`src/rtl/ram_fifo_pkg.sv`:
```
// Shared constants and width helpers for the block-RAM FIFO.
package ram_fifo_pkg;

  localparam int DEF_WIDTH      = 16;
  localparam int DEF_DEPTH_LOG2 = 8;

  function automatic int clog2(input int value);
    int r;
    r = 0;
    for (int v = value - 1; v > 0; v = v >> 1) r++;
    return r;
  endfunction

  // Occupancy must be able to represent DEPTH itself, hence one extra bit.
  function automatic int count_bits(input int depth_log2);
    return depth_log2 + 1;
  endfunction

endpackage

```
`src/rtl/ram_fifo_ram_sdp.sv`:
```
// Simple dual-port RAM: one write port, one registered read port, no reset on storage.
module ram_sdp
  import ram_fifo_pkg::*;
#(
  parameter int WIDTH      = DEF_WIDTH,
  parameter int DEPTH_LOG2 = DEF_DEPTH_LOG2
) (
  input  logic                  i_clk,
  input  logic                  i_we,
  input  logic [DEPTH_LOG2-1:0] i_waddr,
  input  logic [WIDTH-1:0]      i_wdata,
  input  logic                  i_re,
  input  logic [DEPTH_LOG2-1:0] i_raddr,
  output logic [WIDTH-1:0]      o_rdata
);

  logic [WIDTH-1:0] r_mem [0:(1 << DEPTH_LOG2)-1];

  always_ff @(posedge i_clk) begin
    if (i_we) r_mem[i_waddr] <= i_wdata;
    if (i_re) o_rdata <= r_mem[i_raddr];
  end

endmodule

```
`src/rtl/ram_fifo.sv`:
```
// First-word-fall-through FIFO on a registered-read RAM with an output register
// plus one skid entry, giving one word per cycle when drained continuously.
module ram_fifo
  import ram_fifo_pkg::*;
#(
  parameter int WIDTH             = DEF_WIDTH,
  parameter int DEPTH_LOG2        = DEF_DEPTH_LOG2,
  parameter int ALMOST_FULL_LEVEL = (1 << DEPTH_LOG2) - 4
) (
  input  logic                            CLK,
  input  logic                            RESET_N,
  input  logic                            clear,
  input  logic [WIDTH-1:0]                in_data,
  input  logic                            in_valid,
  output logic                            in_ready,
  output logic [WIDTH-1:0]                out_data,
  output logic                            out_valid,
  input  logic                            out_ready,
  output logic [count_bits(DEPTH_LOG2)-1:0] count,
  output logic                            almost_full,
  output logic                            protocol_error
);

  localparam int DEPTH = 1 << DEPTH_LOG2;
  localparam int PW    = clog2(DEPTH);
  localparam int CW    = count_bits(DEPTH_LOG2);
  localparam logic [CW-1:0] DEPTH_C = CW'(DEPTH);
  localparam logic [CW-1:0] AF_C    = CW'(ALMOST_FULL_LEVEL);

  logic [PW-1:0]    r_wptr;
  logic [PW-1:0]    r_rptr;
  logic [CW-1:0]    r_count;
  logic [WIDTH-1:0] r_out_data;
  logic             r_out_valid;
  logic [WIDTH-1:0] r_skid_data;
  logic             r_skid_valid;
  logic             r_rd_pend;
  logic             r_prev_stall;
  logic             r_protocol_error;

  logic             w_push;
  logic             w_pop;
  logic             w_issue;
  logic [1:0]       w_occ;
  logic [CW-1:0]    w_ram_cnt;
  logic [WIDTH-1:0] w_rdata;

  assign in_ready       = RESET_N & ~clear & (r_count < DEPTH_C);
  assign out_data       = r_out_data;
  assign out_valid      = r_out_valid;
  assign count          = r_count;
  assign almost_full    = (r_count >= AF_C);
  assign protocol_error = r_protocol_error;

  assign w_push = in_valid & in_ready;
  assign w_pop  = r_out_valid & out_ready;

  // Words already pulled out of the RAM (output reg, skid, read in flight) never exceed two.
  assign w_occ     = 2'(r_out_valid) + 2'(r_skid_valid) + 2'(r_rd_pend);
  assign w_ram_cnt = r_count - CW'(w_occ);

  // A read only targets words written on an earlier edge, so it never collides with the write.
  assign w_issue = (w_ram_cnt != '0) && ((w_occ < 2'd2) || w_pop) && !clear;

  ram_sdp #(
    .WIDTH      (WIDTH),
    .DEPTH_LOG2 (PW)
  ) u_ram (
    .i_clk   (CLK),
    .i_we    (w_push),
    .i_waddr (r_wptr),
    .i_wdata (in_data),
    .i_re    (w_issue),
    .i_raddr (r_rptr),
    .o_rdata (w_rdata)
  );

  always_ff @(posedge CLK) begin
    if (!RESET_N) begin
      r_wptr       <= '0;
      r_rptr       <= '0;
      r_count      <= '0;
      r_out_data   <= '0;
      r_out_valid  <= 1'b0;
      r_skid_data  <= '0;
      r_skid_valid <= 1'b0;
      r_rd_pend    <= 1'b0;
    end else if (clear) begin
      r_wptr       <= '0;
      r_rptr       <= '0;
      r_count      <= '0;
      r_out_valid  <= 1'b0;
      r_skid_valid <= 1'b0;
      r_rd_pend    <= 1'b0;
    end else begin
      if (w_push)  r_wptr <= r_wptr + 1'b1;
      if (w_issue) r_rptr <= r_rptr + 1'b1;
      r_rd_pend <= w_issue;

      case ({w_push, w_pop})
        2'b10:   r_count <= r_count + 1'b1;
        2'b01:   r_count <= r_count - 1'b1;
        default: r_count <= r_count;
      endcase

      // Skid entry is always older than the word arriving from the RAM.
      if (!r_out_valid || w_pop) begin
        if (r_skid_valid) begin
          r_out_data   <= r_skid_data;
          r_out_valid  <= 1'b1;
          r_skid_valid <= r_rd_pend;
          if (r_rd_pend) r_skid_data <= w_rdata;
        end else if (r_rd_pend) begin
          r_out_data  <= w_rdata;
          r_out_valid <= 1'b1;
        end else begin
          r_out_valid <= 1'b0;
        end
      end else if (r_rd_pend) begin
        r_skid_data  <= w_rdata;
        r_skid_valid <= 1'b1;
      end
    end
  end

  // Sticky until reset; a flush does not hide a producer that withdrew a stalled word.
  always_ff @(posedge CLK) begin
    if (!RESET_N) begin
      r_prev_stall     <= 1'b0;
      r_protocol_error <= 1'b0;
    end else begin
      r_prev_stall <= in_valid & ~in_ready;
      if (r_prev_stall && !in_valid) r_protocol_error <= 1'b1;
    end
  end

endmodule

```
`config.mk`:
```
export PLATFORM = ihp-sg13g2
export DESIGN_NAME = ram_fifo
export DESIGN_NICKNAME = d
export VERILOG_FILES = /design/src/rtl/ram_fifo_pkg.sv /design/src/rtl/ram_fifo_ram_sdp.sv /design/src/rtl/ram_fifo.sv
export SDC_FILE = /design/constraint.sdc
export NUM_CORES = 2
export LEC_CHECK = 0
export BUFFER_PORTS_ARGS = -buffer_cell sg13g2_buf_2
export CORE_MARGIN = 20
export CORE_UTILIZATION = 35
export DETAILED_ROUTE_END_ITERATION = 7
export SLEW_MARGIN = 20
export SYNTH_ARGS = -nofsm -noshare
export SYNTH_HDL_FRONTEND = slang
export SYNTH_SLANG_ARGS = --single-unit
export TNS_END_PERCENT = 10
```
`constraint.sdc`:
```
create_clock -name CLK -period 4.3 [get_ports CLK]
set_input_delay 0.645 -clock CLK [delete_from_list [all_inputs] [get_ports CLK]]
set_output_delay 0.645 -clock CLK [all_outputs]
set_load 0.02 [all_outputs]
```
# Word level (Yosys, flattened, before mapping)
# Memories as Yosys holds them, arrays and structs flattened. A register that Yosys moved wholly into a read port is not among the register bits.
# Index checks and enable logic that the tools add are counted.
dict set report totals {
  reg_bits 62
  ramBits 4096
  out_inout_bits 29
  n_memories 1
}
dict set report classes {
  add_sub_neg 7
  order_cmp 3
  eq_ne 3
  mux 13
  bitwise 8
  reduce_logical 15
}
# memory words width read_ports rd_ports_with_merged_regs wr line_no
set memory_table {}
lappend memory_table {u_ram.r_mem 256 16 1 1 1 ram_fifo_ram_sdp.sv:17} ;# logic [WIDTH-1:0] r_mem [0:(1 << DEPTH_LOG2)-1];
# op count
set op_table {}
lappend op_table {{$mux W16} 5}
lappend op_table {{$pmux W9 S2} 1}
lappend op_table {{$add A8 B1 Y8 const B} 2}
lappend op_table {{$add A9 B1 Y9 const B} 1}
lappend op_table {{$ge A9 B8 Y1 const B} 1}
lappend op_table {{$lt A9 B9 Y1 const B} 1}
lappend op_table {{$reduce_bool A9 Y1} 1}
lappend op_table {{$sub A9 B1 Y9 const B} 1}
lappend op_table {{$sub A9 B2 Y9} 1}
lappend op_table {{$mux W1} 7}
lappend op_table {{$reduce_bool A2 Y1} 3}
lappend op_table {{$and A1 B1 Y1} 5}
lappend op_table {{$logic_and A1 B1 Y1} 3}
lappend op_table {{$logic_not A1 Y1} 3}
lappend op_table {{$not A1 Y1} 3}
lappend op_table {{$reduce_and A3 Y1} 1}
lappend op_table {{$add A1 B1 Y2} 1}
lappend op_table {{$add A2 B1 Y2} 1}
lappend op_table {{$eq A2 B1 Y1 const B} 1}
lappend op_table {{$eq A2 B2 Y1 const B} 1}
lappend op_table {{$logic_or A1 B1 Y1} 2}
lappend op_table {{$lt A2 B2 Y1 const B} 1}
lappend op_table {{$ne A2 B2 Y1 const B} 1}
lappend op_table {{$reduce_and A2 Y1} 1}
lappend op_table {{$reduce_or A2 Y1} 1}

# Depth between registers and ports, before layout
dict set report depth {
  word_depth 6
  mapped_depth 14
}

# By module
# Synthesis repeated with hierarchy kept, for this count alone.
dict set report hier_totals {
  cells_unflattened 12988
  area_unflattened_um2 362044.2
}
# mod instances cells_each area_per_inst_um2 seq_area_each_um2
set modules_own_cells {}
lappend modules_own_cells {ram_sdp 1 12646 356145.6 201441.9}
lappend modules_own_cells {ram_fifo 1 342 5898.6 3037.3}

# Worst setup path before layout
# No wires, ideal clock.
dict set report synth_timing {
  kind {input to register}
  from {in clear}
  to {mem u_ram.r_mem[54][10] (netlist name)}
  setup_ps 123
  arrival_time_ps 1876
  required_ps 4177
  slack_ps 2301
  cell_stages 13
  path_cell_list {buf_8 -> nand2b_2 -> buf_4 -> nand3b_1 -> buf_4 -> nor3_2 -> nand2b_2 -> buf_8 -> buf_16 -> nor2_2 -> buf_8 -> buf_16 -> mux2_2}
}
dict set report synth_via {
  elab_chain_cells 6
}
# element line_no
set synth_lines {}
lappend synth_lines {{start, declared} ram_fifo.sv:12} ;# input logic clear,
lappend synth_lines {{$not A1 Y1 (no source line)} n/a}
lappend synth_lines {{$and A1 B1 Y1 (2 in a row)} ram_fifo.sv:48} ;# assign in_ready = RESET_N & ~clear & (r_count < DEPTH_C);
lappend synth_lines {{$and A1 B1 Y1} ram_fifo.sv:55} ;# assign w_push = in_valid & in_ready;
lappend synth_lines {{$mux W1} ram_fifo_ram_sdp.sv:20} ;# if (i_we) r_mem[i_waddr] <= i_wdata;
lappend synth_lines {{$mux W1 (implied by the code)} ram_fifo_ram_sdp.sv:20}
lappend synth_lines {{end, declared} ram_fifo_ram_sdp.sv:17}
# No other way between the ends.

==> flow_metrics.env <==
export IMPL_synth_cell_area_sq_mm=0.3677
export IMPL_timing_rr_start="r_rptr[2]"
export IMPL_violations="max-fanout violations"
export IMPL_status="complete, but fails checks"
export IMPL_start_kind="flop"
export IMPL_drive_above_1_share_pct=6.082
export IMPL_finish_utilization_pct=40.10
export IMPL_clock_skew_ns=0.02914
export IMPL_hp_start="protocol_error"
export IMPL_track_usage_pct=8.922
export IMPL_dp_cells=17850
export IMPL_seq_power_share_pct=57.7
export IMPL_r2r_setup_slack_ns=0.68
export IMPL_pwr_share_comb_pct=1.9
export IMPL_crit_path_frequent_cell="a22oi_1"
export IMPL_wl_um=808800
export IMPL_tns_ns=0
export IMPL_antenna_found_initial=28
export IMPL_ys_seq_area_share_pct=55.62
export IMPL_cts_max_level=7
export IMPL_pwr_share_clk_pct=40.4
export IMPL_clock_root_buffer="buf_16"
export IMPL_drtAntennaViolNets=0
export IMPL_reg2reg_to="u_ram.o_rdata[0]"
export IMPL_synth_top_area_share_pct=55.62
export IMPL_p_switching_w=0.01377
export IMPL_initialDrtViolationCount=6465
export IMPL_syn_area_per_cell_sq_um=27.89
export IMPL_clock_latency_ns=0.58
export IMPL_synth_ff_type="dfrbpq_1"
export IMPL_reg2reg_depth=9
export IMPL_syn_inst=13190
export IMPL_drv_cap=0
export IMPL_ios=50
export IMPL_vias=116900
export IMPL_core_sq_mm=1.045
export IMPL_cts_setup_buffers=0
export IMPL_critPathSlowestCell="nor2b_1"
export IMPL_finalMaxSlewViolations=0
export IMPL_crit_start="r_rptr[2]"
export IMPL_cts_tree="built"
export IMPL_post_drt_wl_per_cell_um=43.48
export IMPL_cts_sinks=4174
export IMPL_power_density_mw_per_mm2=218.8
export IMPL_required_ns=4.75
export IMPL_die_w_um=1065
export IMPL_cts_resized_gates=0
export IMPL_finalSetupViolCount=0
export IMPL_row_count=270
export IMPL_hold_depth=2
export IMPL_die_h_um=1065
export IMPL_io_buffer_count=49
export IMPL_fmax_mhz=276.3
export IMPL_grt_max_degree=17
export IMPL_grt_pass1_vias=124900
export IMPL_drv_fanout=8
export IMPL_slew_headroom_pct=51.62
export IMPL_grt_first_pass_wirelength_um=1127000
export IMPL_initial_core_util_pct=35.17
export IMPL_gp_congestion=0.4670
export IMPL_die_area_sq_mm=1.134
export IMPL_synthTopCellsByArea="dfrbpq_1, mux2_1, mux4_1, buf_8, buf_16"
export IMPL_cts_hold_buf=2
export IMPL_swShare_pct=15.02
export IMPL_timing_final_crit_share_pct=84.17
export IMPL_dp_hpwl_um=609500
export IMPL_drt_vias_per_instance=6.285
export IMPL_hold_end="protocol_error"
export IMPL_hold_viol=0
export IMPL_cp_cell_sequence="buf_1 > nor2b_1 > buf_2 > a22oi_1 > a21o_1 > a221oi_1 > nand3_1 > a22oi_1 > o21ai_1"
export IMPL_synth_seq_cells=4174
export IMPL_ys_warnings_count=1
export IMPL_ir_drop_mv=5.982
export IMPL_leakagePower_nw=41920
export IMPL_synth_distinct_cells=40
export IMPL_rsz0062_at_grt="false"
export IMPL_crit_fanout=8
export IMPL_fin_crit_ns=3.620
export IMPL_crit_type="flop to flop"
export IMPL_instances_no_fill=18600
export IMPL_hold_path_class="flop to flop"
export IMPL_max_stage_delay_ns=0.79
export IMPL_worst_slew_pin_slew_ns=1.213
export IMPL_drtPass1Iterations=5
export IMPL_worstPathArrival_ns=4.07
export IMPL_gr_total_overflow=0
export IMPL_clkTransAtPathRegs_ns=0.03
export IMPL_crit_buf_inv=2
export IMPL_nNetsFinal=18590
export IMPL_cts_buffer_depth=5
export IMPL_cp_end_kind="flop"
export IMPL_power_internal_w=0.07792
export IMPL_nWellTaps=0
export IMPL_critPathTopFamily="compound AO/OA/AOI/OAI gates"
export IMPL_cts_made_buffers=719
export IMPL_synthToLayoutAreaGrowth_pct=14.02
export IMPL_synth_top_area_cell="dfrbpq_1"
export IMPL_drc=0
## final cells by class
type,instances,area (sq um)
clock inverter,1,7.258
tie,4174,30290
fill,59840,626200
multi-input combinational,7436,135500
inverter,24,132.5
antenna,22,119.8
sequential,4174,204500
clock buffer,729,33070
timing repair buffer,2042,15580
## logic make-up (layout without fill, tap and decap cells)
logic type,Yosys count,count (layout),synth area share [%]
AND/OR/NAND/NOR,1560,1560,3.689
other,1,4196,0.001974
multiplexers,5265,5265,31.43
XOR/XNOR,28,28,0.1105
buffers and inverters,1574,2796,7.516
flip-flops,4174,4174,55.62
AO/OA/AOI/OAI,583,583,1.635
## through the flow
| stage | setup WS (ns) | cell area (sq um) | total power (W) | hold slack (ns) |
|---|---|---|---|---|
| 6_report | 0.6805 | 419200 | 0.09173 | 0.2867 |
| 5_1_grt | 0.4688 | 419100 | 0.09341 | 0.01573 |
| 4_1_cts | 0.6392 | 419100 | 0.09171 | 0.02675 |
| 3_5_place_dp | 0.6167 | 386000 | 0.05501 | 0.2873 |
| 3_3_place_gp | 0.6157 | 386000 | 0.05500 | 0.2834 |
| 2_1_floorplan | 2.301 | 398000 | 0.05437 | 0.2715 |
## sequential cells by signal, summed over array words and instances (netlist names)
name,cells
protocol_error,1
r_prev_stall,1
r_rptr,8
r_skid_valid,1
out_data,16
count,9
r_skid_data,16
r_wptr,8
out_valid,1
u_ram.r_mem,4096
r_rd_pend,1
u_ram.o_rdata,16
## cells in the mapped netlist, drive strengths merged (42+ instances only)
cell type,number
buf,1550
nand3,260
dfrbpq,4174
nand2b,330
nor3,42
mux4,1001
a22oi,44
nand4,69
o21ai,274
nor2,279
a21oi,136
mux2,4264
and2,59
nand2,426
a221oi,91
## per-layer routing
metal   GRT usage [%]  routed length (um)
Metal5        0.06407                2088
Metal4         0.2842               21950
Metal2          19.91              397500
Metal3          15.75              387300
## worst reg2reg max path, stage by stage (launching register included)
cell	delay, ns
dfrbpq_1	0.23
buf_1	0.30
nor2b_1	0.80
buf_2	0.38
a22oi_1	0.16
a21o_1	0.22
a221oi_1	0.54
nand3_1	0.39
a22oi_1	0.36
o21ai_1	0.12
## layout by cell type (no fill, tap or decap), drive strengths merged, types with 20 or more instances in the layout
cell and count:
a21o 38, a21oi 136, a221oi 91, a22oi 44
and2 59, antennanp 22, buf 2768, dfrbpq 4174
inv 25, mux2 4264, mux4 1001, nand2 426
nand2b 330, nand3 260, nand4 69, nor2 279
nor2b 30, nor3 42, nor4 24, o21ai 274
tiehi 4174, xnor2 20
## worst max path at each step
stage / end / slack [ns] / cells past startpoint
floorplan: u_ram.r_mem[54][10] / 2.30 / 13
global placement: u_ram.r_mem[76][10] / 0.62 / 11
detailed placement: u_ram.r_mem[117][11] / 0.62 / 9
CTS: u_ram.o_rdata[11] / 0.64 / 14
global route: u_ram.o_rdata[7] / 0.47 / 11
finish: u_ram.o_rdata[0] / 0.68 / 9
## power groups by stage
stage / Combinational [W] / Clock [W] / Sequential [W]
3_3_place_gp: 0.00165 / 0 / 0.0534
2_1_floorplan: 0.00114 / 0 / 0.0532
3_5_place_dp: 0.00165 / 0 / 0.0534
4_1_cts: 0.00165 / 0.0371 / 0.0529
6_report: 0.00171 / 0.0371 / 0.0529
5_1_grt: 0.00190 / 0.0386 / 0.0529
No activity file was read; power rests on OpenSTA's default activity.
